This run uses the IHP SG13G2 PDK with a modified .lib file. The gates' delay, capacitance and power values were changed, so the results differ from those of the original IHP SG13G2. The other PDK files (.lef, .gds, wire RC) are unchanged.

[config.mk]
export PLATFORM = ihp-sg13g2
export DESIGN_NAME = duel_round_ctrl_flat
export DESIGN_NICKNAME = d
export VERILOG_FILES = /design/src/rtl/duel_round_ctrl_if.sv /design/src/rtl/duel_round_ctrl.sv /design/src/flat_wrapper.sv
export SDC_FILE = /design/constraint.sdc
export NUM_CORES = 1
export LEC_CHECK = 0
export BUFFER_PORTS_ARGS = -buffer_cell sg13g2_buf_2
export CAP_MARGIN = 20
export CORE_ASPECT_RATIO = 0.6
export CORE_MARGIN = 17
export CORE_UTILIZATION = 60
export CTS_CLUSTER_SIZE = 6
export DETAILED_ROUTE_END_ITERATION = 7
export GPL_ROUTABILITY_DRIVEN = 0
export LIB_FILES = /design/modified/sg13g2_stdcell_typ_1p20V_25C.lib
export PLACE_DENSITY = 0.89
export SLEW_MARGIN = 40
export SYNTH_ARGS = -nofsm -noshare
export SYNTH_HDL_FRONTEND = slang
export SYNTH_SLANG_ARGS = --single-unit
[constraint.sdc]
create_clock -name clk -period 3.39 [get_ports clk]
set_input_delay 0.678 -clock clk [delete_from_list [all_inputs] [get_ports clk]]
set_output_delay 0.678 -clock clk [all_outputs]
set_load 0.005 [all_outputs]
[src/rtl/duel_round_ctrl_if.sv]
// Signal bundle between the duel round controller (master) and the buttons,
// question DB, answer checker and display (slave).
interface duel_round_ctrl_if #(
    parameter int HP_W  = 2,
    parameter int NUM_W = 4,
    parameter int SEC_W = 6
);
    // Every control line is a single-cycle pulse: start, sub1, sub2 and
    // chk_done from the slave; chk_req and q_load from the master.
    // A pulse means "act now", and no acknowledge is returned.
    // chk_ok qualifies chk_done. chk_sel stays stable for the whole CHECK state.
    logic             start;
    logic             sub1;
    logic             sub2;
    logic             chk_done;
    logic             chk_ok;
    logic             chk_req;
    logic             chk_sel;
    logic             q_load;
    logic [NUM_W-1:0] q_num;
    logic [2:0]       state;
    logic [HP_W-1:0]  hp1;
    logic [HP_W-1:0]  hp2;
    logic [SEC_W-1:0] sec_left;
    logic             lock1;
    logic             lock2;
    logic [1:0]       winner;

    modport master (
        input  start, sub1, sub2, chk_done, chk_ok,
        output chk_req, chk_sel, q_load, q_num, state,
               hp1, hp2, sec_left, lock1, lock2, winner
    );

    modport slave (
        output start, sub1, sub2, chk_done, chk_ok,
        input  chk_req, chk_sel, q_load, q_num, state,
               hp1, hp2, sec_left, lock1, lock2, winner
    );
endinterface

[src/rtl/duel_round_ctrl.sv]
// Round sequencer and checker arbiter for the two-player factorization duel.
// Optional macro DUEL_PENALTY_EN: a wrong answer also costs the submitter one HP.
module duel_round_ctrl #(
    parameter int HP_INIT   = 3,
    parameter int HP_W      = 2,
    parameter int NUM_W     = 4,
    parameter int TICK_DIV  = 50_000_000,
    parameter int ROUND_SEC = 30,
    parameter int SEC_W     = 6,
    parameter int HOLD_CYC  = 100_000_000
) (
    input  logic                clk,
    input  logic                rst,
    duel_round_ctrl_if.master   bus
);

    localparam int PW = (TICK_DIV > 1) ? $clog2(TICK_DIV) : 1;
    localparam int HW = (HOLD_CYC > 1) ? $clog2(HOLD_CYC) : 1;
    localparam logic [PW-1:0]    PRESC_LAST = PW'(TICK_DIV - 1);
    localparam logic [HW-1:0]    HOLD_LAST  = HW'(HOLD_CYC - 1);
    localparam logic [HP_W-1:0]  HP_FULL    = HP_W'(HP_INIT);
    localparam logic [SEC_W-1:0] SEC_FULL   = SEC_W'(ROUND_SEC);

    typedef enum logic [2:0] {
        S_IDLE   = 3'd0,
        S_LOAD   = 3'd1,
        S_PLAY   = 3'd2,
        S_CHECK  = 3'd3,
        S_RESULT = 3'd4,
        S_OVER   = 3'd5
    } state_e;

    state_e           state_q, state_d;
    logic [HP_W-1:0]  hp1_q, hp1_d, hp2_q, hp2_d;
    logic [NUM_W-1:0] q_num_q, q_num_d;
    logic [SEC_W-1:0] sec_q, sec_d;
    logic [PW-1:0]    presc_q, presc_d;
    logic [HW-1:0]    hold_q, hold_d;
    logic             lock1_q, lock1_d, lock2_q, lock2_d;
    logic [1:0]       winner_q, winner_d;
    logic             prio_q, prio_d;
    logic             chk_sel_q, chk_sel_d;
    logic             chk_req_q, chk_req_d;

    logic req1, req2, grant, grant_p2, tick, timeout, verdict, start_ok;
    logic hold_done, other_locked, penalty_kill;

    function automatic logic [HP_W-1:0] dec_sat(input logic [HP_W-1:0] v);
        return (v == '0) ? v : v - 1'b1;
    endfunction

    // Shared decode used by both the next-state and the datapath logic.
    always_comb begin
        req1         = bus.sub1 && !lock1_q;
        req2         = bus.sub2 && !lock2_q;
        grant        = (state_q == S_PLAY) && (req1 || req2);
        grant_p2     = req2 && (!req1 || prio_q);
        tick         = (state_q == S_PLAY) && (presc_q == PRESC_LAST);
        timeout      = tick && (sec_q == SEC_W'(1)) && !grant;
        verdict      = (state_q == S_CHECK) && bus.chk_done;
        start_ok     = ((state_q == S_IDLE) || (state_q == S_OVER)) && bus.start;
        hold_done    = (hold_q == HOLD_LAST);
        other_locked = chk_sel_q ? lock1_q : lock2_q;
`ifdef DUEL_PENALTY_EN
        penalty_kill = chk_sel_q ? (hp2_q <= HP_W'(1)) : (hp1_q <= HP_W'(1));
`else
        penalty_kill = 1'b0;
`endif
    end

    // State register
    always_ff @(posedge clk or posedge rst) begin
        if (rst) state_q <= S_IDLE;
        else     state_q <= state_d;
    end

    // Next-state logic
    always_comb begin
        state_d = state_q;
        case (state_q)
            S_IDLE, S_OVER: if (start_ok) state_d = S_LOAD;
            S_LOAD:         state_d = S_PLAY;
            S_PLAY: begin
                if (grant)        state_d = S_CHECK;
                else if (timeout) state_d = S_RESULT;
            end
            S_CHECK: begin
                if (verdict) begin
                    if (bus.chk_ok || penalty_kill || other_locked) state_d = S_RESULT;
                    else                                             state_d = S_PLAY;
                end
            end
            S_RESULT: begin
                if (hold_done) state_d = ((hp1_q == '0) || (hp2_q == '0)) ? S_OVER : S_LOAD;
            end
            default:        state_d = S_IDLE;
        endcase
    end

    // Output logic
    always_comb begin
        bus.state    = state_q;
        bus.q_load   = (state_q == S_LOAD);
        bus.q_num    = q_num_q;
        bus.chk_req  = chk_req_q;
        bus.chk_sel  = chk_sel_q;
        bus.hp1      = hp1_q;
        bus.hp2      = hp2_q;
        bus.sec_left = sec_q;
        bus.lock1    = lock1_q;
        bus.lock2    = lock2_q;
        bus.winner   = winner_q;
    end

    // Datapath next values; CHECK leaves prescaler and seconds untouched.
    always_comb begin
        hp1_d     = hp1_q;
        hp2_d     = hp2_q;
        q_num_d   = q_num_q;
        sec_d     = sec_q;
        presc_d   = presc_q;
        lock1_d   = lock1_q;
        lock2_d   = lock2_q;
        winner_d  = winner_q;
        prio_d    = prio_q;
        chk_sel_d = chk_sel_q;
        chk_req_d = grant;
        hold_d    = ((state_q == S_RESULT) && !hold_done) ? hold_q + 1'b1 : '0;

        if (start_ok) begin
            hp1_d    = HP_FULL;
            hp2_d    = HP_FULL;
            winner_d = 2'b00;
        end

        if (state_q == S_LOAD) begin
            q_num_d = q_num_q + 1'b1;
            lock1_d = 1'b0;
            lock2_d = 1'b0;
            sec_d   = SEC_FULL;
            presc_d = '0;
        end

        if (state_q == S_PLAY) begin
            presc_d = tick ? '0 : presc_q + 1'b1;
            // A grant in the same cycle swallows the second tick.
            if (tick && !grant) sec_d = sec_q - 1'b1;
            if (timeout) begin
                hp1_d = dec_sat(hp1_q);
                hp2_d = dec_sat(hp2_q);
            end
            if (grant) begin
                chk_sel_d = grant_p2;
                prio_d    = ~prio_q;
            end
        end

        if (verdict) begin
            if (bus.chk_ok) begin
                if (chk_sel_q) hp1_d = dec_sat(hp1_q);
                else           hp2_d = dec_sat(hp2_q);
            end else begin
                if (chk_sel_q) lock2_d = 1'b1;
                else           lock1_d = 1'b1;
`ifdef DUEL_PENALTY_EN
                if (chk_sel_q) hp2_d = dec_sat(hp2_q);
                else           hp1_d = dec_sat(hp1_q);
`endif
            end
        end

        if ((state_q == S_RESULT) && hold_done) begin
            if ((hp1_q == '0) && (hp2_q == '0)) winner_d = 2'b11;
            else if (hp2_q == '0)               winner_d = 2'b01;
            else if (hp1_q == '0)               winner_d = 2'b10;
        end
    end

    always_ff @(posedge clk or posedge rst) begin
        if (rst) begin
            hp1_q     <= '0;
            hp2_q     <= '0;
            q_num_q   <= '0;
            sec_q     <= '0;
            presc_q   <= '0;
            hold_q    <= '0;
            lock1_q   <= 1'b0;
            lock2_q   <= 1'b0;
            winner_q  <= 2'b00;
            prio_q    <= 1'b0;
            chk_sel_q <= 1'b0;
            chk_req_q <= 1'b0;
        end else begin
            hp1_q     <= hp1_d;
            hp2_q     <= hp2_d;
            q_num_q   <= q_num_d;
            sec_q     <= sec_d;
            presc_q   <= presc_d;
            hold_q    <= hold_d;
            lock1_q   <= lock1_d;
            lock2_q   <= lock2_d;
            winner_q  <= winner_d;
            prio_q    <= prio_d;
            chk_sel_q <= chk_sel_d;
            chk_req_q <= chk_req_d;
        end
    end

endmodule

[src/flat_wrapper.sv]
// flat-port wrapper written by rule: the top's interface ports become plain ports
module duel_round_ctrl_flat 
#(
    parameter int HP_INIT   = 3,
    parameter int HP_W      = 2,
    parameter int NUM_W     = 4,
    parameter int TICK_DIV  = 50_000_000,
    parameter int ROUND_SEC = 30,
    parameter int SEC_W     = 6,
    parameter int HOLD_CYC  = 100_000_000
)
  (clk, rst, bus_start, bus_sub1, bus_sub2, bus_chk_done, bus_chk_ok, bus_chk_req, bus_chk_sel, bus_q_load, bus_q_num, bus_state, bus_hp1, bus_hp2, bus_sec_left, bus_lock1, bus_lock2, bus_winner);
  duel_round_ctrl_if #(.HP_W(HP_W), .NUM_W(NUM_W), .SEC_W(SEC_W)) bus_i ();
  input  logic clk;
  input  logic rst;
  input wire logic [$bits(bus_i.start)-1:0] bus_start;
  input wire logic [$bits(bus_i.sub1)-1:0] bus_sub1;
  input wire logic [$bits(bus_i.sub2)-1:0] bus_sub2;
  input wire logic [$bits(bus_i.chk_done)-1:0] bus_chk_done;
  input wire logic [$bits(bus_i.chk_ok)-1:0] bus_chk_ok;
  output wire logic [$bits(bus_i.chk_req)-1:0] bus_chk_req;
  output wire logic [$bits(bus_i.chk_sel)-1:0] bus_chk_sel;
  output wire logic [$bits(bus_i.q_load)-1:0] bus_q_load;
  output wire logic [$bits(bus_i.q_num)-1:0] bus_q_num;
  output wire logic [$bits(bus_i.state)-1:0] bus_state;
  output wire logic [$bits(bus_i.hp1)-1:0] bus_hp1;
  output wire logic [$bits(bus_i.hp2)-1:0] bus_hp2;
  output wire logic [$bits(bus_i.sec_left)-1:0] bus_sec_left;
  output wire logic [$bits(bus_i.lock1)-1:0] bus_lock1;
  output wire logic [$bits(bus_i.lock2)-1:0] bus_lock2;
  output wire logic [$bits(bus_i.winner)-1:0] bus_winner;
  assign bus_i.start = bus_start;
  assign bus_i.sub1 = bus_sub1;
  assign bus_i.sub2 = bus_sub2;
  assign bus_i.chk_done = bus_chk_done;
  assign bus_i.chk_ok = bus_chk_ok;
  assign bus_chk_req = bus_i.chk_req;
  assign bus_chk_sel = bus_i.chk_sel;
  assign bus_q_load = bus_i.q_load;
  assign bus_q_num = bus_i.q_num;
  assign bus_state = bus_i.state;
  assign bus_hp1 = bus_i.hp1;
  assign bus_hp2 = bus_i.hp2;
  assign bus_sec_left = bus_i.sec_left;
  assign bus_lock1 = bus_i.lock1;
  assign bus_lock2 = bus_i.lock2;
  assign bus_winner = bus_i.winner;
  duel_round_ctrl #(.HP_INIT(HP_INIT), .HP_W(HP_W), .NUM_W(NUM_W), .TICK_DIV(TICK_DIV), .ROUND_SEC(ROUND_SEC), .SEC_W(SEC_W), .HOLD_CYC(HOLD_CYC)) u_core (.clk(clk), .rst(rst), .bus(bus_i));
endmodule
[ihp-sg13g2_excerpts/config.mk]
# Some lines of ihp-sg13g2/config.mk
# The design's config.mk overrides what is set with ?=.
export DONT_USE_CELLS += \
sg13g2_lgcp_1 \
sg13g2_sighold \
sg13g2_slgcp_1 \
sg13g2_dfrbp_2
export MIN_ROUTING_LAYER    ?= Metal2
export MAX_ROUTING_LAYER    ?= Metal5
[ihp-sg13g2_excerpts/tech.lef]
# Some lines of ihp-sg13g2/lef/sg13g2_tech.lef
LAYER Metal2
  TYPE ROUTING ;
  DIRECTION VERTICAL ;
  PITCH 0.48 ;
  WIDTH 0.20 ;
END Metal2
LAYER Metal3
  TYPE ROUTING ;
  DIRECTION HORIZONTAL ;
  PITCH 0.42 ;
  WIDTH 0.20 ;
END Metal3
LAYER Metal4
  TYPE ROUTING ;
  DIRECTION VERTICAL ;
  PITCH 0.48 ;
  WIDTH 0.20 ;
END Metal4
LAYER Metal5
  TYPE ROUTING ;
  DIRECTION HORIZONTAL ;
  PITCH 0.42 ;
  WIDTH 0.20 ;
END Metal5
# Some lines of ihp-sg13g2/lef/sg13g2_stdcell.lef
SITE CoreSite
  CLASS CORE ;
  SIZE 0.48 BY 3.78 ;
END CoreSite
[ihp-sg13g2_excerpts/setRC.tcl]
# Some lines of ihp-sg13g2/setRC.tcl
# Resistance in kohm and capacitance in pF, per um of wire. Final timing uses extracted values instead.
set_layer_rc -layer Metal2 -resistance 2.53519E-03 -capacitance 1.69121E-04
set_layer_rc -layer Metal3 -resistance 1.54329E-03 -capacitance 1.82832E-04
set_layer_rc -layer Metal4 -resistance 6.31424E-04 -capacitance 1.66454E-04
set_layer_rc -layer Metal5 -resistance 6.84051E-04 -capacitance 8.57431E-05
set_wire_rc -signal -resistance 2.07259E-03 -capacitance 1.73072E-04
set_wire_rc -clock -resistance 2.48603E-03 -capacitance 1.44812E-04
[ihp-sg13g2_excerpts/modified/cells.lib]
/* Modified .lib (not the original IHP SG13G2 values) */
/* An excerpt, not the whole library; the values are the modified ones that the flow read. Cells:
   for some kinds of gate, the type with the most instances after synthesis of run 1. It also covers
   part of the worst setup path after layout of run 1. Delay tables are given for some arcs of that
   path, cut to the rows and columns near its slews and loads. The other tables are samples, cut to
   their first index points. Everything else is left out. */
/* /design/modified/sg13g2_stdcell_typ_1p20V_25C.lib (modified) */
library (sg13g2_stdcell_typ_1p20V_25C) {
  delay_model : table_lookup;
  capacitive_load_unit (1,pf);
  leakage_power_unit : "1pW";
  time_unit : "1ns";
  voltage_unit : "1V";
  input_threshold_pct_fall : 50;
  input_threshold_pct_rise : 50;
  nom_voltage : 1.2;
  output_threshold_pct_fall : 50;
  output_threshold_pct_rise : 50;
  slew_lower_threshold_pct_fall : 20;
  slew_lower_threshold_pct_rise : 20;
  slew_upper_threshold_pct_fall : 80;
  slew_upper_threshold_pct_rise : 80;
  power_lut_template (POWER_7x7ds1) {
    variable_1 : input_transition_time;
    variable_2 : total_output_net_capacitance;
  }
  lu_table_template (TIMING_DELAY_7x7ds1) {
    variable_1 : input_net_transition;
    variable_2 : total_output_net_capacitance;
  }
  power_lut_template (passive_POWER_7x1ds1) {
    variable_1 : input_transition_time;
  }
  cell (sg13g2_a22oi_1) {
    area : 10.8486;
    cell_leakage_power : 101.371;
    pin (Y) {
      direction : "output";
      function : "!((A1*A2)+(B1*B2))";
      timing () {
        related_pin : "A1";
        timing_sense : negative_unate;
        timing_type : combinational;
        cell_rise (TIMING_DELAY_7x7ds1) {
          index_1 ("0.0186, 0.0966, 0.174");
          index_2 ("0.001, 0.0234");
          values ( \
            "0.0805722, 0.276469", \
            "0.122222, 0.326095", \
            "0.146989, 0.367403" \
          );
        }
      }
    }
    pin (A1) {
      direction : "input";
      capacitance : 0.00291739;
      rise_capacitance : 0.00289574;
      fall_capacitance : 0.00293905;
    }
    pin (A2) {
      direction : "input";
      capacitance : 0.00290995;
      rise_capacitance : 0.00295824;
      fall_capacitance : 0.00286167;
    }
    pin (B1) {
      direction : "input";
      capacitance : 0.0028556;
      rise_capacitance : 0.00298455;
      fall_capacitance : 0.00272666;
    }
    pin (B2) {
      direction : "input";
      capacitance : 0.00283447;
      rise_capacitance : 0.00289406;
      fall_capacitance : 0.00277488;
    }
  }
  cell (sg13g2_and4_1) {
    area : 14.5152;
    cell_leakage_power : 113.932;
    pin (X) {
      direction : "output";
      function : "(A*B*C*D)";
      timing () {
        related_pin : "A";
        timing_sense : positive_unate;
        timing_type : combinational;
        cell_rise (TIMING_DELAY_7x7ds1) {
          index_1 ("0.0186, 0.0966");
          index_2 ("0.001, 0.0234, 0.039");
          values ( \
            "0.209361, 0.361836, 0.445681", \
            "0.264702, 0.41844, 0.502136" \
          );
        }
      }
    }
    pin (A) {
      direction : "input";
      capacitance : 0.00184842;
      rise_capacitance : 0.00183799;
      fall_capacitance : 0.00185885;
    }
    pin (B) {
      direction : "input";
      capacitance : 0.00194672;
      rise_capacitance : 0.0019736;
      fall_capacitance : 0.00191982;
    }
    pin (C) {
      direction : "input";
      capacitance : 0.00194313;
      rise_capacitance : 0.00197728;
      fall_capacitance : 0.00190898;
    }
    pin (D) {
      direction : "input";
      capacitance : 0.00194934;
      rise_capacitance : 0.00199085;
      fall_capacitance : 0.00190782;
    }
  }
  cell (sg13g2_buf_1) {
    area : 7.2576;
    cell_leakage_power : 82.7377;
    pin (X) {
      direction : "output";
      function : "A";
      timing () {
        related_pin : "A";
        timing_sense : positive_unate;
        timing_type : combinational;
        cell_fall (TIMING_DELAY_7x7ds1) {
          index_1 ("0.3294, 0.6408, 1.263");
          index_2 ("0.0234, 0.039");
          values ( \
            "0.287992, 0.339737", \
            "0.351163, 0.40296", \
            "0.433502, 0.487182" \
          );
        }
      }
    }
    pin (A) {
      direction : "input";
      capacitance : 0.00248973;
      rise_capacitance : 0.002522;
      fall_capacitance : 0.00245746;
    }
  }
  cell (sg13g2_dfrbpq_1) {
    area : 48.9888;
    cell_leakage_power : 372.677;
    pin (Q) {
      direction : "output";
      function : "IQ";
      timing () {
        related_pin : "CLK";
        timing_sense : non_unate;
        timing_type : rising_edge;
        cell_rise (TIMING_DELAY_7x7ds1) {
          index_1 ("0.0186, 0.0966");
          index_2 ("0.001, 0.0234");
          values ( \
            "0.221963, 0.31461", \
            "0.275314, 0.368777" \
          );
        }
      }
    }
    pin (CLK) {
      direction : "input";
      capacitance : 0.00232653;
      rise_capacitance : 0.00249425;
      fall_capacitance : 0.00213085;
      internal_power () {
        rise_power (passive_POWER_7x1ds1) {
          index_1 ("0.0186, 0.0966, 0.174");
          values ( \
            "0.00817463, 0.00788877, 0.00790831" \
          );
        }
      }
    }
    pin (D) {
      direction : "input";
      capacitance : 0.00119248;
      rise_capacitance : 0.00118401;
      fall_capacitance : 0.00120096;
    }
    pin (RESET_B) {
      direction : "input";
      capacitance : 0.00427279;
      rise_capacitance : 0.00428114;
      fall_capacitance : 0.00426584;
    }
    ff (IQ,IQN) {
      clear : "RESET_B'";
      clocked_on : "CLK";
      next_state : "D";
    }
  }
  cell (sg13g2_inv_1) {
    area : 5.4432;
    cell_leakage_power : 22.6812;
    pin (Y) {
      direction : "output";
      function : "!(A)";
      timing () {
        related_pin : "A";
        timing_sense : negative_unate;
        timing_type : combinational;
        cell_rise (TIMING_DELAY_7x7ds1) {
          index_1 ("0.0186, 0.0966");
          index_2 ("0.001, 0.0234, 0.039");
          values ( \
            "0.0310527, 0.128194, 0.193487", \
            "0.0601484, 0.192342, 0.260236" \
          );
        }
      }
    }
    pin (A) {
      direction : "input";
      capacitance : 0.00324022;
      rise_capacitance : 0.0032987;
      fall_capacitance : 0.00318175;
    }
  }
  cell (sg13g2_mux2_1) {
    area : 18.144;
    cell_leakage_power : 194.608;
    pin (X) {
      direction : "output";
      function : "(!S*A0)+(S*A1)";
      timing () {
        related_pin : "A0";
        timing_sense : positive_unate;
        timing_type : combinational;
        cell_rise (TIMING_DELAY_7x7ds1) {
          index_1 ("0.0186, 0.0966");
          index_2 ("0.001, 0.0234");
          values ( \
            "0.154747, 0.293073", \
            "0.224309, 0.363286" \
          );
        }
      }
    }
    pin (A0) {
      direction : "input";
      capacitance : 0.00230786;
      rise_capacitance : 0.0023431;
      fall_capacitance : 0.00227261;
    }
    pin (A1) {
      direction : "input";
      capacitance : 0.00239423;
      rise_capacitance : 0.00242933;
      fall_capacitance : 0.00235913;
    }
    pin (S) {
      direction : "input";
      capacitance : 0.00419176;
      rise_capacitance : 0.00423017;
      fall_capacitance : 0.00415334;
    }
  }
  cell (sg13g2_nand3_1) {
    area : 9.072;
    pin (Y) {
      direction : "output";
      function : "!(A*B*C)";
      timing () {
        related_pin : "B";
        timing_sense : negative_unate;
        timing_type : combinational;
        cell_fall (TIMING_DELAY_7x7ds1) {
          index_1 ("0.0186, 0.0966, 0.174");
          index_2 ("0.001, 0.0234, 0.039");
          values ( \
            "0.0890357, 0.315034, 0.470345", \
            "0.132433, 0.372519, 0.528613", \
            "0.16105, 0.4252, 0.584021" \
          );
        }
      }
    }
    pin (A) {
      direction : "input";
      capacitance : 0.00236141;
      rise_capacitance : 0.00239091;
      fall_capacitance : 0.00233192;
    }
    pin (B) {
      direction : "input";
      capacitance : 0.00246778;
      rise_capacitance : 0.00255423;
      fall_capacitance : 0.00238134;
    }
    pin (C) {
      direction : "input";
      capacitance : 0.00244292;
      rise_capacitance : 0.00254221;
      fall_capacitance : 0.00234363;
    }
  }
  cell (sg13g2_nand4_1) {
    area : 10.8864;
    cell_leakage_power : 63.1845;
    pin (Y) {
      direction : "output";
      function : "!(A*B*C*D)";
      timing () {
        related_pin : "B";
        timing_sense : negative_unate;
        timing_type : combinational;
        cell_fall (TIMING_DELAY_7x7ds1) {
          index_1 ("0.0966, 0.174, 0.3294, 0.6408");
          index_2 ("0.001, 0.0234, 0.039, 0.0648");
          values ( \
            "0.162165, 0.469646, 0.674946, 1.01417", \
            "0.192945, 0.520364, 0.727173, 1.06613", \
            "0.237421, 0.612603, 0.828044, 1.17093", \
            "0.300017, 0.76568, 1.00649, 1.37161" \
          );
        }
      }
      timing () {
        related_pin : "C";
        timing_sense : negative_unate;
        timing_type : combinational;
        cell_rise (TIMING_DELAY_7x7ds1) {
          index_1 ("0.0966, 0.174");
          index_2 ("0.001, 0.0234");
          values ( \
            "0.108032, 0.236459", \
            "0.138293, 0.296206" \
          );
        }
      }
      internal_power () {
        related_pin : "D";
        rise_power (POWER_7x7ds1) {
          index_1 ("0.0186, 0.0966");
          index_2 ("0.001, 0.0234, 0.039");
          values ( \
            "0.00152954, 0.00150497, 0.00150321", \
            "0.00139703, 0.00145045, 0.00141703" \
          );
        }
      }
    }
    pin (A) {
      direction : "input";
      capacitance : 0.00235424;
      rise_capacitance : 0.00238003;
      fall_capacitance : 0.00232846;
    }
    pin (B) {
      direction : "input";
      capacitance : 0.00246848;
      rise_capacitance : 0.00254772;
      fall_capacitance : 0.00238923;
    }
    pin (C) {
      direction : "input";
      capacitance : 0.00248384;
      rise_capacitance : 0.0025735;
      fall_capacitance : 0.00239417;
    }
    pin (D) {
      direction : "input";
      capacitance : 0.00245946;
      rise_capacitance : 0.00255944;
      fall_capacitance : 0.00235948;
    }
  }
  cell (sg13g2_nor2_1) {
    area : 7.2576;
    cell_leakage_power : 51.4126;
    pin (Y) {
      direction : "output";
      function : "!(A+B)";
      timing () {
        related_pin : "A";
        timing_sense : negative_unate;
        timing_type : combinational;
        cell_rise (TIMING_DELAY_7x7ds1) {
          index_1 ("0.3294, 0.6408");
          index_2 ("0.001, 0.0234, 0.039");
          values ( \
            "0.142249, 0.421236, 0.568683", \
            "0.170891, 0.535647, 0.707574" \
          );
        }
      }
      internal_power () {
        related_pin : "B";
        rise_power (POWER_7x7ds1) {
          index_1 ("0.0186, 0.0966, 0.174");
          index_2 ("0.001, 0.0234, 0.039");
          values ( \
            "0.00173909, 0.00206437, 0.00206633", \
            "0.00167415, 0.00186717, 0.00189482", \
            "0.00179412, 0.00184995, 0.00186477" \
          );
        }
      }
    }
    pin (A) {
      direction : "input";
      capacitance : 0.00334475;
      rise_capacitance : 0.0033134;
      fall_capacitance : 0.0033761;
    }
    pin (B) {
      direction : "input";
      capacitance : 0.00321097;
      rise_capacitance : 0.00329205;
      fall_capacitance : 0.00312987;
    }
  }
  cell (sg13g2_o21ai_1) {
    area : 9.072;
    cell_leakage_power : 46.8568;
    pin (Y) {
      direction : "output";
      function : "!((A1+A2)*B1)";
      timing () {
        related_pin : "A1";
        timing_sense : negative_unate;
        timing_type : combinational;
        cell_rise (TIMING_DELAY_7x7ds1) {
          index_1 ("0.0186, 0.0966");
          index_2 ("0.001, 0.0234, 0.039");
          values ( \
            "0.0721888, 0.241517, 0.357463", \
            "0.102976, 0.276515, 0.392766" \
          );
        }
      }
    }
    pin (A1) {
      direction : "input";
      capacitance : 0.00401214;
      rise_capacitance : 0.00412237;
      fall_capacitance : 0.00390191;
    }
    pin (A2) {
      direction : "input";
      capacitance : 0.00397531;
      rise_capacitance : 0.00419777;
      fall_capacitance : 0.00375286;
    }
    pin (B1) {
      direction : "input";
      capacitance : 0.00381946;
      rise_capacitance : 0.00392655;
      fall_capacitance : 0.00371237;
    }
  }
  cell (sg13g2_or2_1) {
    area : 9.072;
    cell_leakage_power : 45.958;
    pin (X) {
      direction : "output";
      function : "(A+B)";
      timing () {
        related_pin : "A";
        timing_sense : positive_unate;
        timing_type : combinational;
        cell_rise (TIMING_DELAY_7x7ds1) {
          index_1 ("0.0186, 0.0966, 0.174");
          index_2 ("0.001, 0.0234, 0.039");
          values ( \
            "0.0997691, 0.216544, 0.29342", \
            "0.165549, 0.28325, 0.36022", \
            "0.20797, 0.327209, 0.404107" \
          );
        }
      }
    }
    pin (A) {
      direction : "input";
      capacitance : 0.00202437;
      rise_capacitance : 0.00201663;
      fall_capacitance : 0.00203212;
    }
    pin (B) {
      direction : "input";
      capacitance : 0.00188364;
      rise_capacitance : 0.00192615;
      fall_capacitance : 0.00184112;
    }
  }
  cell (sg13g2_xor2_1) {
    area : 14.5152;
    cell_leakage_power : 68.3823;
    pin (X) {
      direction : "output";
      function : "(A^B)";
      timing () {
        related_pin : "A";
        timing_sense : non_unate;
        timing_type : combinational;
        cell_rise (TIMING_DELAY_7x7ds1) {
          index_1 ("0.0186, 0.0966, 0.174");
          index_2 ("0.001, 0.0234, 0.039");
          values ( \
            "0.0610752, 0.198294, 0.292274", \
            "0.0908332, 0.232718, 0.327004", \
            "0.109044, 0.261695, 0.356771" \
          );
        }
      }
    }
    pin (A) {
      direction : "input";
      capacitance : 0.00574527;
      rise_capacitance : 0.00581365;
      fall_capacitance : 0.00567688;
    }
    pin (B) {
      direction : "input";
      capacitance : 0.00513561;
      rise_capacitance : 0.00521677;
      fall_capacitance : 0.00505445;
    }
  }
}
Results with the modified .lib:
Yosys cells after proc, flatten, opt, wreduce, memory -nomap -nowiden --
Index checks and enable logic that the tools add are counted.
Cells by class: add/sub/neg operators 6, equal/unequal tests 12, muxes and demuxes 43, bitwise gates (word level) 1, reductions and logical operators 30
Operator list (count):
- 2-to-1 mux 26 bit | 3
- 2-to-1 mux 2 bit | 19
- adder 27 x 1 -> 27 bit, second input constant | 1
- == test 27 bit, second input constant | 1
- 2-to-1 mux 27 bit | 1
- adder 26 x 1 -> 26 bit, second input constant | 1
- == test 26 bit, second input constant | 1
- 2-to-1 mux 3 bit | 7
- 2-to-1 mux 6 bit | 3
- one-hot mux 3 bit (5 select lines) | 1
- logical AND 1 bit | 13
- 2-to-1 mux 1 bit | 9
- == test 3 x 2 -> 1 bit, second input constant | 2
- == test 3 bit, second input constant | 2
- == test 6 x 1 -> 1 bit, second input constant | 1
- inequality test 2 x 1 -> 1 bit, second input constant | 3
- subtractor 6 x 1 -> 6 bit, second input constant | 1
- logical NOT 1 bit | 5
- logical OR 1 bit | 5
- adder 4 x 1 -> 4 bit, second input constant | 1
- logical NOT 2 bit | 2
- AND reduction 4 bit | 1
- subtractor 2 x 1 -> 2 bit, second input constant | 2
- == test 3 x 1 -> 1 bit, second input constant | 1
- other kinds (6) | 6
Storage, ports and cells: flip-flop bits (word level) 77, input port bits 7, output and inout bits 24, word-level logic and storage cells 105

Depth between registers and ports, before layout --
Gate-level depths: netlist of run 1.
depth in word-level cells 11, gate-level depth with buffers 8, mapped depth without buffers 6

Least setup slack after synthesis of run 1 --
Ideal clock, no wire load.
path kind input to register, start point input port bus_sub1, end point register u_core.hp1_q[0], in the netlist u_core.bus.hp1[0], library setup time 188 ps, data arrival time 2218 ps, data required time 3202 ps, path slack 984 ps, stages 6, path buffers 1, path through nand2b_2 > nand4_1 > or4_1 > buf_2 > o21ai_1 > mux2_1
On the way: cells in the longest elaborated chain, start to end 10
RTL lines:
- start: declaration | RTL line flat_wrapper.sv:17 | input wire logic [$bits(bus_i.sub1)-1:0] bus_sub1;
- logical AND 1 bit (*) | RTL line duel_round_ctrl.sv:54 | req1 = bus.sub1 && !lock1_q;
- logical OR 1 bit (*) | RTL line duel_round_ctrl.sv:56 | grant = (state_q == S_PLAY) && (req1 || req2);
- logical AND 1 bit (*) | RTL line duel_round_ctrl.sv:56
- logical NOT 1 bit (*) | RTL line duel_round_ctrl.sv:59 | timeout = tick && (sec_q == SEC_W'(1)) && !grant;
- logical AND 1 bit (*) | RTL line duel_round_ctrl.sv:59
- 2-to-1 mux 2 bit (*) | RTL line duel_round_ctrl.sv:148 | if (timeout) begin
- 2-to-1 mux 2 bit (*) | RTL line duel_round_ctrl.sv:144 | if (state_q == S_PLAY) begin
- 2-to-1 mux 2 bit | RTL line duel_round_ctrl.sv:160 | if (chk_sel_q) hp1_d = dec_sat(hp1_q);
- 2-to-1 mux 2 bit | RTL line duel_round_ctrl.sv:159 | if (bus.chk_ok) begin
- 2-to-1 mux 2 bit (*) | RTL line duel_round_ctrl.sv:158 | if (verdict) begin
- named net u_core.hp1_d[0] | RTL line duel_round_ctrl.sv:34 | logic [HP_W-1:0] hp1_q, hp1_d, hp2_q, hp2_d;
- end signal: assignment | RTL line duel_round_ctrl.sv:194 | hp1_q <= hp1_d;
- end: declaration | RTL line duel_round_ctrl.sv:34
Mark *: on every way through the listed nets, which the timed path passes. The rest lies on a longest branch. A chain may end at the register's enable or synchronous reset.

Worst setup path in the final report of run 1 --
start point register u_core.presc_q[3], end point register u_core.presc_q[22]
On the way: cells in the longest elaborated chain, start to end 4, elaborated cells on any way between the ends 5, those cells by class 1 x add/sub; 1 x eq/ne; 2 x mux; 1 x reduce/logical
RTL lines:
- start: declaration | RTL line duel_round_ctrl.sv:37 | logic [PW-1:0] presc_q, presc_d;
- start signal: assignment | RTL line duel_round_ctrl.sv:198 | presc_q <= presc_d;
- branches (longest 2 deep; another with adder 26 x 1 -> 26 bit)
- 2-to-1 mux 26 bit (*) | RTL line duel_round_ctrl.sv:145 | presc_d = tick ? '0 : presc_q + 1'b1;
- 2-to-1 mux 26 bit (*) | RTL line duel_round_ctrl.sv:144
Mark *: on every way between the ends.

The excerpt's cells in the synthesized netlist of run 1 --
Cells by type:
- dfrbpq_1 | count 77, area of all instances 3772.1 µm²
- nor2_1 | count 68, area of all instances 493.5 µm²
- nand4_1 | count 38, area of all instances 413.7 µm²
- nand3_1 | count 33, area of all instances 299.4 µm²
- inv_1 | count 31, area of all instances 168.7 µm²
- o21ai_1 | count 20, area of all instances 181.4 µm²
- xor2_1 | count 19, area of all instances 275.8 µm²
- buf_1 | count 19, area of all instances 137.9 µm²
- a22oi_1 | count 14, area of all instances 151.9 µm²
- and4_1 | count 9, area of all instances 130.6 µm²
- mux2_1 | count 8, area of all instances 145.2 µm²
- or2_1 | count 6, area of all instances 54.4 µm²
- other types (23) | count 137, area of all instances 1464.2 µm²
- total | count 479, area of all instances 7688.9 µm²

Cell delays on the worst setup path of the routed design of run 1 --
With extracted wires. A load is pins plus wire; the timer also models wire resistance, so a delay can differ from the table's value at that load.
Launch: path kind register to register, launch clock arrival 0.4786 ns
Arc by arc:
- dfrbpq_1 | timing arc CLK->Q, transitions rise->rise, input wire delay 0.0000 ns, input slew 0.0468 ns, fanout 5, load capacitance 0.0191 pF, cell delay 0.3162 ns, output arrival 0.7948 ns
- nand4_1 | timing arc B->Y, transitions rise->fall, input wire delay 0.0001 ns, input slew 0.1207 ns, fanout 4, load capacitance 0.0197 pF, cell delay 0.4336 ns, output arrival 1.2286 ns
- nor2_1 | timing arc A->Y, transitions fall->rise, input wire delay 0.0004 ns, input slew 0.4156 ns, fanout 6, load capacitance 0.0282 pF, cell delay 0.5002 ns, output arrival 1.7291 ns
- nand4_1 | timing arc B->Y, transitions rise->fall, input wire delay 0.0002 ns, input slew 0.4255 ns, fanout 7, load capacitance 0.0313 pF, cell delay 0.7732 ns, output arrival 2.5025 ns
- buf_1 | timing arc A->X, transitions fall->fall, input wire delay 0.0002 ns, input slew 0.6636 ns, fanout 8, load capacitance 0.0281 pF, cell delay 0.3697 ns, output arrival 2.8724 ns
- nand4_1 | timing arc C->Y, transitions fall->rise, input wire delay 0.0002 ns, input slew 0.1490 ns, fanout 1, load capacitance 0.0033 pF, cell delay 0.1438 ns, output arrival 3.0163 ns
- nand3_1 | timing arc B->Y, transitions rise->fall, input wire delay 0.0000 ns, input slew 0.1208 ns, fanout 1, load capacitance 0.0029 pF, cell delay 0.1619 ns, output arrival 3.1782 ns
End of the path: data arrival time 3.1782 ns, data required time 3.6744 ns, path slack 0.4962 ns

Results with the modified .lib:
==> results of run 1 <==
## registers in the layout, summed over array words and instances, names as in the netlist, 2 cells and up
name	flops
u_core.bus.hp1	2
u_core.bus.hp2	2
u_core.bus.q_num	4
u_core.bus.sec_left	6
u_core.bus.state	3
u_core.bus.winner	2
u_core.hold_q	27
u_core.presc_q	26
## metal layers
metal	part of all wire [%]	global-route usage (%)	vias to the layer above
Metal5	0.87	0.1415	-
Metal4	3.8	0.02176	12
Metal3	49	15.32	118
Metal2	46	21.92	1702
Metal1	-	-	1826
## where the power goes
part	total, mW	internal [mW]	switching [mW]
registers	0.891	0.890	0.000829
logic	0.0187	0.00398	0.0147
clock network	0.855	0.556	0.298
total	1.76	1.45	0.314
## cell type report
| class | instances | area [sq um] | share of cell area [%] |
|---|---|---|---|
| repair buffers | 63 | 511.7 | 5.898 |
| clock buffers | 20 | 771.1 | 8.889 |
| flip-flops and latches | 77 | 3772 | 43.48 |
| inverters | 31 | 168.7 | 1.945 |
| multi-input cells | 340 | 3451 | 39.78 |
## kinds of logic (layout without fill, tap and decap cells)
logic type      count (synthesis)  count (layout)
simple gates                  247             247
mux                             8               8
buf+inv                        62             114
compound gates                 50              50
xor+xnor                       35              35
flops                          77              77
## critical path, stage by stage, from the launching register on
cell	delay (ns)
dfrbpq_1	0.32
nand4_1	0.43
nor2_1	0.50
nand4_1	0.77
buf_1	0.37
nand4_1	0.14
nand3_1	0.16
## worst paths after layout
kind	cells past startpoint	to	slack [ns]
max reg2reg	6	u_core.presc_q[22]$_DFFE_PP0P_	0.50
min	1	u_core.bus.q_num[3]$_DFFE_PP0P_	0.39
min in group asynchronous	2	u_core.hold_q[0]$_DFF_PP0_	0.69
max	6	u_core.presc_q[22]$_DFFE_PP0P_	0.50
min reg2reg	1	u_core.bus.q_num[3]$_DFFE_PP0P_	0.39
max in group asynchronous	4	u_core.bus.winner[0]$_DFF_PP0_	1.95
## cell usage in the layout (no fill, tap or decap), types with 8 or more instances in the layout
cell type  instances
dfrbpq_1          77
nor2_1            68
nand4_1           38
nand2_1           36
buf_1             36
nand3_1           33
inv_1             31
buf_2             30
o21ai_1           20
xor2_1            19
xnor2_1           16
buf_16            16
a22oi_1           14
nor3_1            10
nor2b_1            9
and4_1             9
and2_1             9
nor4_1             8
a21oi_1            8
mux2_1             8
## metrics by stage
stage               worst slack [ns]  hold WS (ns)  cells  cell area (sq um)  util (%)
global route                  0.2559        0.4154    531               8675     71.72
global placement              0.6345        0.3678    511               7904     65.35
floorplan                     0.6033        0.3539    479               7689         -
CTS                           0.5917        0.3880    531               8675     71.72
finish                        0.4962        0.3854    531               8675     71.72
detailed placement            0.5152        0.3730    511               7904     65.35
==> run metrics, run 1 <==
Vias/cell ~6.9; Startpoint Class register; DRT Pass-1 Iters 4; Yosys top cell area share approximately half; XOR/XNOR share of the synthesized area about 6.6%; area grow syn2layout 12.81%; Clock transition at path regs 0.05 ns; DPL Wire Length ~11000 um; Max Fclk between 300 and 400 MHz; initial core utilization about 64%; Worst-Skew Late Latency between 0.4 and 0.5 ns; Hold Vio Cnt, Final 0; largest family of logic cells by synthesized area simple AND/OR/NAND/NOR gates; GRT Overall Usage 9.114%; first-pass GRT wire length roughly 23000 um; post-CTS setup buffers 0; Critical R2R Launch u_core.presc_q[3]$_DFFE_PP0P_; sequential area share after synthesis between 40% and 50%; vias post-DR ~3700; Final Total Pwr 1.764 mW; Detailed Route Iter0 Violations 253; max cap viols 0; hold crit path type register to register; VDD IR max between 6 and 7 mV; CP Launch Point u_core.presc_q[3]$_DFFE_PP0P_; vias in the first global route around 3700; post-route setup TNS 0 ns; endpoint class of the critical path register; mux cell area share after synthesis between 1.5 and 2%; share of cells above drive strength 1 10.55%; Worst Skew 0.004895 ns; final setup violation count 0; routed wl Metal4 548 um; Post-Syn Nets around 490; Static Leakage around 170 nW; WL/cell 26.88 um; simple-gate share of the synthesized area slightly below 30%; Syn. warnings 1; WP data required about 3.7 ns; Slew HR 70.30%; total CTS buffers 17; outcome complete, but fails checks; drt total wl roughly 14000 um; Overflow after GRT 0; Tcrit/Tclk final approximately 85%; max-fanout violation count 1; Metal3 wire len approximately 7000 um; nets@finish between 500 and 600; Crit Path Category register to register; htree depth 4; largest area contributor in the netlist dfrbpq_1; min Tclk post-route 2.894 ns; synth unique cells 35; Die Width around 180 um; RSZ-0062 raised after global routing false; # rows 22; remaining antenna violation count 0; n_taps 0; Worst-Margin Slew approximately 0.74 ns; hold wc startpoint u_core.bus.q_num[3]$_DFFE_PP0P_; final slew viol count 0; complex-gate fraction of the synthesized area under 10%; post-CTS sizing 0; Core ar. 12090 sq um; CTS tree built; Ant. Diodes 0; Post-synth top cells dfrbpq_1, nor2_1, nand4_1; largest net degree at the start of global routing 17; Synth Flop Type dfrbpq_1; Die ar. 21920 sq um; Mapped Cells ~480; maximum clock insertion buffer count 2; Synth Cell Area 7689 sq um; I/O pin cnt 31; CTS Root Cell buf_8; count leader, synth dfrbpq_1; top post-synthesis cells by area dfrbpq_1, nor2_1, nand4_1, nand3_1, xor2_1; CP Max Fanout 8; failing checks max-fanout violations; TritonCTS Sinks 77; port bufs 30; FILL cells between 500 and 600; initial antenna violation count 0; Pwr per Cell Area 203.4 nW/um^2; hold bufs inserted after CTS 0; WL Metal2 around 6600 um; Seq cells post-synth between 70 and 80; Vert. Die Dim roughly 120 um; crit path DAT 3.18 ns; # DRC 0; Avg Synthesized Cell Area about 16 sq um
Note: power is estimated with default switching activity, not from simulation.
==> inputs of run 2 (changes only) <==
--- a/config.mk
+++ b/config.mk
@@ -5,16 +5,17 @@
 export SDC_FILE = /design/constraint.sdc
 export NUM_CORES = 1
 export LEC_CHECK = 0
+export ABC_AREA = 1
 export BUFFER_PORTS_ARGS = -buffer_cell sg13g2_buf_2
 export CAP_MARGIN = 20
 export CORE_ASPECT_RATIO = 0.6
 export CORE_MARGIN = 17
-export CORE_UTILIZATION = 60
+export CORE_UTILIZATION = 59
 export CTS_CLUSTER_SIZE = 6
 export DETAILED_ROUTE_END_ITERATION = 7
 export GPL_ROUTABILITY_DRIVEN = 0
 export LIB_FILES = /design/modified/sg13g2_stdcell_typ_1p20V_25C.lib
-export PLACE_DENSITY = 0.89
+export PLACE_DENSITY = 0.88
 export SLEW_MARGIN = 40
 export SYNTH_ARGS = -nofsm -noshare
 export SYNTH_HDL_FRONTEND = slang
Results with the modified .lib:
==> run 2 against run 1 <==
Effect of this change:
- the flow still finishes with violations (max-fanout violations)
- final cell count up 5.3%
- count of clock-buffer cells in the layout unchanged
- clock power shrank 0.9%
- global-route usage increased by 0.36 points
- sequential power grew 16%
- first-iteration DRC count is 18% higher
- via count rose by 2.7%
- register-to-register slack worse by 0.44 ns
- maximum frequency shrank 13%
- critical endpoint is now u_core.presc_q[23]$_DFFE_PP0P_
- sequential share of layout area grew 1.7 points
- utilization up 4.2 points
- clock skew rose by 0.0086 ns
- highest routed layer unchanged
==> run metrics, run 2 <==
Crit Path Category register to register; Critical R2R Launch u_core.presc_q[1]$_DFFE_PP0P_; Ant. Diodes 0; crit path DAT roughly 3.6 ns; Seq cells post-synth 77; Buf+Inv Stages, Crit Path 1; first-pass GRT wire length around 22000 um; # DRC 0; Mapped Cells 457; Worst-Margin Slew approximately 0.54 ns; port bufs 30; min Tclk post-route 3.336 ns; Clock transition at path regs roughly 0.050 ns; I/O pin cnt 31; CP Launch Point u_core.presc_q[1]$_DFFE_PP0P_; outcome complete, but fails checks; nets@finish about 570; Detailed Route Iter0 Violations between 200 and 300; final setup violation count 0; endpoint class of the critical path register; WP data required 3.68 ns; GRT Overall Usage a little under a tenth; Most common cell on crit path nor2_2; FILL cells 397; vias post-DR between 3000 and 4000; max FFs per register 27; WL/cell between 20 and 30 um; placed cell areas approximately 7400 sq um; CTS tree built; most common cell after layout, fill and taps aside inv_1; crit path cell chain nand3_1 -> nor2b_1 -> nand2_2 -> nor2_2 -> nand4_1 -> nor2_2 -> nand2_2 -> nor2_2 -> buf_1 -> nand2_1 -> nor3_1 -> nand3_1 -> o21ai_1 -> nand2_1 -> o21ai_1; largest area contributor in the netlist dfrbpq_1; Synth Flop Type dfrbpq_1; CP Max Fanout 4; Tcrit/Tclk final between 90% and 100%; total CTS buffers 17; final slew viol count 0; sequential area share after synthesis about 55%; Startpoint Class register; hold bufs inserted after CTS 0; vias in the first global route around 3600; register area roughly 3800 sq um; Syn. warnings 1; Worst Skew 0.01346 ns; # rows 21; TritonCTS Sinks 77; slowest cell delay on critical path 0.40 ns; post-route setup TNS 0 ns; Overflow after GRT 0; Die ar. 20410 sq um; Max Fclk 299.8 MHz; top post-synthesis cells by area dfrbpq_1, nor2_1, o21ai_1, inv_1, nand2_1; Vert. Die Dim 117.7 um; Die Width roughly 170 um; n_taps 0; Avg Synthesized Cell Area around 15 sq um; Vias/cell 6.723; Multi-input gate area 2703 sq um; initial antenna violation count 0; failing checks max-fanout violations; share of cells above drive strength 1 about an eighth; drt total wl about 15000 um; Post-synth top cells inv_1, dfrbpq_1, nor2_1; htree depth 4; Design Area, Final about 8400 sq um; count leader, synth inv_1; most frequent cells in the layout inv_1, dfrbpq_1, nor2_1, buf_1, o21ai_1; Worst-Skew Late Latency 0.48 ns; hold wc startpoint u_core.bus.q_num[3]$_DFFE_PP0P_; Hold Vio Cnt, Final 0; area grow syn2layout 21.51%; CTS Root Cell buf_8; Static Leakage approximately 140 nW; max-fanout violation count 1; Final Total Pwr approximately 2.3 mW; remaining antenna violation count 0; initial core utilization between 60% and 70%; DRT Pass-1 Iters 5; max cap viols 0; Largest Register u_core.hold_q; CP max stage cell nand4_1; VDD IR max between 3 and 4 mV; Synth Cell Area between 6000 and 7000 sq um; Yosys top cell area share a little over half; hold crit path type register to register; DPL Wire Length roughly 10000 um; Slew HR between 70 and 80%; synth unique cells 25; maximum clock insertion buffer count 2; Post-Syn Nets ~460; cell family with the largest share of critical-path delay simple AND/OR/NAND/NOR gates; Core ar. 11010 sq um; largest net degree at the start of global routing 17; Pwr per Cell Area 270.8 nW/um^2
## run 2: cell types whose count changed after synthesis, sizes merged, moves of 17 or more
cell and change:
buf -26, inv +47, nand4 -28, nor3 +17, o21ai +29, xor2 -18
## run 2: stage by stage
stage                     hold WS [ns]  util, %  cells  setup WS (ns)
after floorplan                 0.3642        -    457         0.2683
after global placement          0.3706    67.41    524         0.1998
after detailed placement        0.3968    67.41    524       -0.01890
after CTS                       0.4165    74.67    547        0.05291
after global routing            0.4454    75.94    559        -0.1369
final                           0.4237    75.94    559        0.05429
## run 2: metal layers
layer	share of wire (%)	vias up	track usage (%)	wire length, um
Metal1	-	1765	-	-
Metal2	48	1728	24.01	7158
Metal3	43	255	15.04	6410
Metal4	9.1	10	0	1363
Metal5	0.54	-	0	81
## run 2: power breakdown
part	switching (mW)	total, mW	internal (mW)
combinational	0.281	0.383	0.102
clock	0.291	0.847	0.556
sequential	0.0496	1.03	0.985
## run 2: final timing paths
path	to	slack [ns]	depth (start not counted)
worst max register to register	u_core.presc_q[23]$_DFFE_PP0P_	0.05	15
max in group asynchronous	u_core.bus.q_num[1]$_DFFE_PP0P_	1.73	5
min in group asynchronous	u_core.presc_q[3]$_DFFE_PP0P_	0.95	3
worst max-delay path	u_core.presc_q[23]$_DFFE_PP0P_	0.05	15
worst min register to register	u_core.bus.q_num[3]$_DFFE_PP0P_	0.42	1
worst min-delay path	u_core.bus.q_num[3]$_DFFE_PP0P_	0.42	1
## run 2: cells by family (layout without fill, tap and decap cells)
| group | Yosys count | in the layout | synth area share [%] |
|---|---|---|---|
| xor gates and xnor gates | 6 | 6 | 1.266 |
| AOI/OAI and AO/OA | 78 | 78 | 10.52 |
| and+or+nand+nor | 212 | 212 | 26.44 |
| buffers and inverters | 83 | 185 | 6.697 |
| DFF | 77 | 77 | 54.81 |
| muxes | 1 | 1 | 0.2636 |
## run 2: repair_timing
item	CTS	global route
pin swaps	1	11
setup buffers	3	13
gates resized for setup	2	14
endpoints found under the hold margin	0	0
endpoints found under the setup margin	6	18
## run 2: layout make-up
type                            instances  area share, %
Multi-Input combinational cell        297          32.33
Timing Repair Buffer                   87          8.201
Clock buffer                           20          9.221
Inverter                               78          5.077
Sequential cell                        77          45.17
==> inputs of run 3 (changes only) <==
--- a/config.mk
+++ b/config.mk
@@ -15,7 +15,7 @@
 export DETAILED_ROUTE_END_ITERATION = 7
 export GPL_ROUTABILITY_DRIVEN = 0
 export LIB_FILES = /design/modified/sg13g2_stdcell_typ_1p20V_25C.lib
-export PLACE_DENSITY = 0.88
+export PLACE_DENSITY = 0.81
 export SLEW_MARGIN = 40
 export SYNTH_ARGS = -nofsm -noshare
 export SYNTH_HDL_FRONTEND = slang
Results with the modified .lib:
==> run 3 against run 2 <==
Effect of this change:
- the run still ends with max-fanout violations unresolved
- final cell count grew 0.72%
- combinational power shrank 5.7%
- count of clock-buffer cells in the layout is the same
- flip-flop and latch count is the same
- clock skew shrank 0.0050 ns
- setup slack lost 0.0051 ns
- maximum frequency shrank 0.15%
- utilization grew 0.18 points
- clock power is essentially flat
- die area is the same
- power shrank 0.97%
- via count shrank 6.6%
- critical path type unchanged
==> run metrics, run 3 (synthesized netlist as in run 2, its figures left out) <==
Register-to-Register Path Depth 16; pre-CTS setup slack -0.09952 ns; routed wl Metal4 just under 700 um; TritonCTS Sinks 77; n_taps 0; final setup violation count 0; port bufs 30; CTS tree built; vias in the first global route approximately 3600; most common cell after layout, fill and taps aside inv_1; DRT Pass-1 Iters 5; WP data required about 3.7 ns; Worst-Skew Late Latency between 0.4 and 0.5 ns; Clock transition at path regs 0.05 ns; failing checks max-fanout violations; final slew viol count 0; hold bufs inserted after CTS 0; maximum clock insertion buffer count 2; Slew HR 81.11%; Core ar. ~11000 sq um; Static Leakage 142.0 nW; vias post-DR around 3500; final cell count without fillers about 560; GRT Overall Usage ~9.2%; hold crit path type register to register; Tcrit/Tclk final around 100%; crit path DAT around 3.7 ns; Max Fclk 299.3 MHz; max FFs per register 27; CP Max Fanout 4; Final Total Pwr approximately 2.2 mW; placed insts 519; first-pass GRT wire length 21740 um; Ant. Diodes 0; Die ar. approximately 20000 sq um; R2R Setup Slk between 0.04 and 0.05 ns; Crit Path Category register to register; Die Width about 170 um; WL Metal2 approximately 6000 um; initial antenna violation count 0; Vias/cell between 6 and 7; Vert. Die Dim roughly 120 um; Pwr per Cell Area 267.6 nW/um^2; share of cells above drive strength 1 between 10% and 20%; initial core utilization between 60% and 70%; VDD IR max about 7.7 mV; min Tclk post-route between 3 and 4 ns; CTS Root Cell buf_8; nets@finish 569; most frequent cells in the layout inv_1, dfrbpq_1, nor2_1, buf_1, o21ai_1; remaining antenna violation count 0; Metal3 wire len approximately 6700 um; Hold Vio Cnt, Final 0; Largest Register u_core.hold_q; Detailed Route Iter0 Violations around 230; # rows 21; max-fanout violation count 1; Overflow after GRT 0; WL/cell ~24 um; I/O pin cnt 31; Hold Path Stages 1; total CTS buffers 17; final setup margin a little under 0.05 ns; largest net degree at the start of global routing 17; max cap viols 0; Worst Skew between 0.008 and 0.009 ns; area grow syn2layout 21.80%; DPL Wire Length 9368 um; endpoint class of the critical path register; drt total wl ~13000 um; # DRC 0; htree depth 4; Startpoint Class register; Worst-Margin Slew around 0.47 ns; outcome complete, but fails checks
==> run 3: cell types whose count changed in the layout (fill, tap and decap cells not counted), sizes merged <==
cell,previous run,this run
buf,107,111
==> run 3: per-stage QoR <==
step                      setup TNS, ns  area (sq um)  hold slack, ns  util (%)
after floorplan                       0          6882          0.3642         -
after global placement                0          7392          0.3700     67.13
after detailed placement        -0.1804          7392          0.3738     67.13
after CTS                             0          8295          0.3937     75.33
after global routing             -1.043          8383          0.4219     76.12
final                                 0          8383          0.3958     76.12
==> run 3: metal layers <==
metal | global-route usage [%] | part of all wire [%] | up-vias
Metal5 | 0 | 0.18 | -
Metal4 | 0.1807 | 5.2 | 2
Metal3 | 16.14 | 50 | 139
Metal2 | 20.93 | 45 | 1602
Metal1 | - | - | 1766
==> run 3: area by class of cell <==
cell class                      instances  area, sq um
Inverter                               78        424.6
Multi-Input combinational cell        297         2689
Clock buffer                           20        771.1
Fill cell                             416         2629
Sequential cell                        77         3776
Timing Repair Buffer                   91        722.1
==> run 3: path summary, 6_finish.rpt <==
path | start | end
worst max-delay path | u_core.presc_q[1]$_DFFE_PP0P_ | u_core.presc_q[24]$_DFFE_PP0P_
worst min-delay path | u_core.bus.q_num[3]$_DFFE_PP0P_ | u_core.bus.q_num[3]$_DFFE_PP0P_
worst max register to register | u_core.presc_q[1]$_DFFE_PP0P_ | u_core.presc_q[24]$_DFFE_PP0P_
worst min register to register | u_core.bus.q_num[3]$_DFFE_PP0P_ | u_core.bus.q_num[3]$_DFFE_PP0P_
max in group asynchronous | rst | u_core.presc_q[17]$_DFFE_PP0P_
min in group asynchronous | rst | u_core.hold_q[6]$_DFF_PP0_
==> run 3: timing repair <==
item                       in CTS  in global routing
pin swaps                       2                  6
resized for setup               0                 13
hold endpoints to repair        0                  0
setup endpoints to repair       6                 22
gates cloned                    0                  0
setup buffers                  18                  9
==> run 3: worst max-delay path, cell delays in order (launching register included) <==
cell	delay [ns]
dfrbpq_2	0.29
nand3_1	0.18
nor2b_1	0.22
nand2_2	0.17
nor2_2	0.14
nand4_1	0.26
buf_1	0.20
nor2_2	0.15
nand2_2	0.16
nor2_2	0.14
nand3_1	0.27
nor3_2	0.26
inv_1	0.17
nor2_2	0.19
nand2_1	0.17
nand3_1	0.13
o21ai_1	0.06
==> run 3: power breakdown <==
| group | switching, mW | internal, mW |
|---|---|---|
| Combinational | 0.260 | 0.102 |
| Clock | 0.295 | 0.556 |
| Sequential | 0.0467 | 0.984 |
| Total | 0.601 | 1.64 |
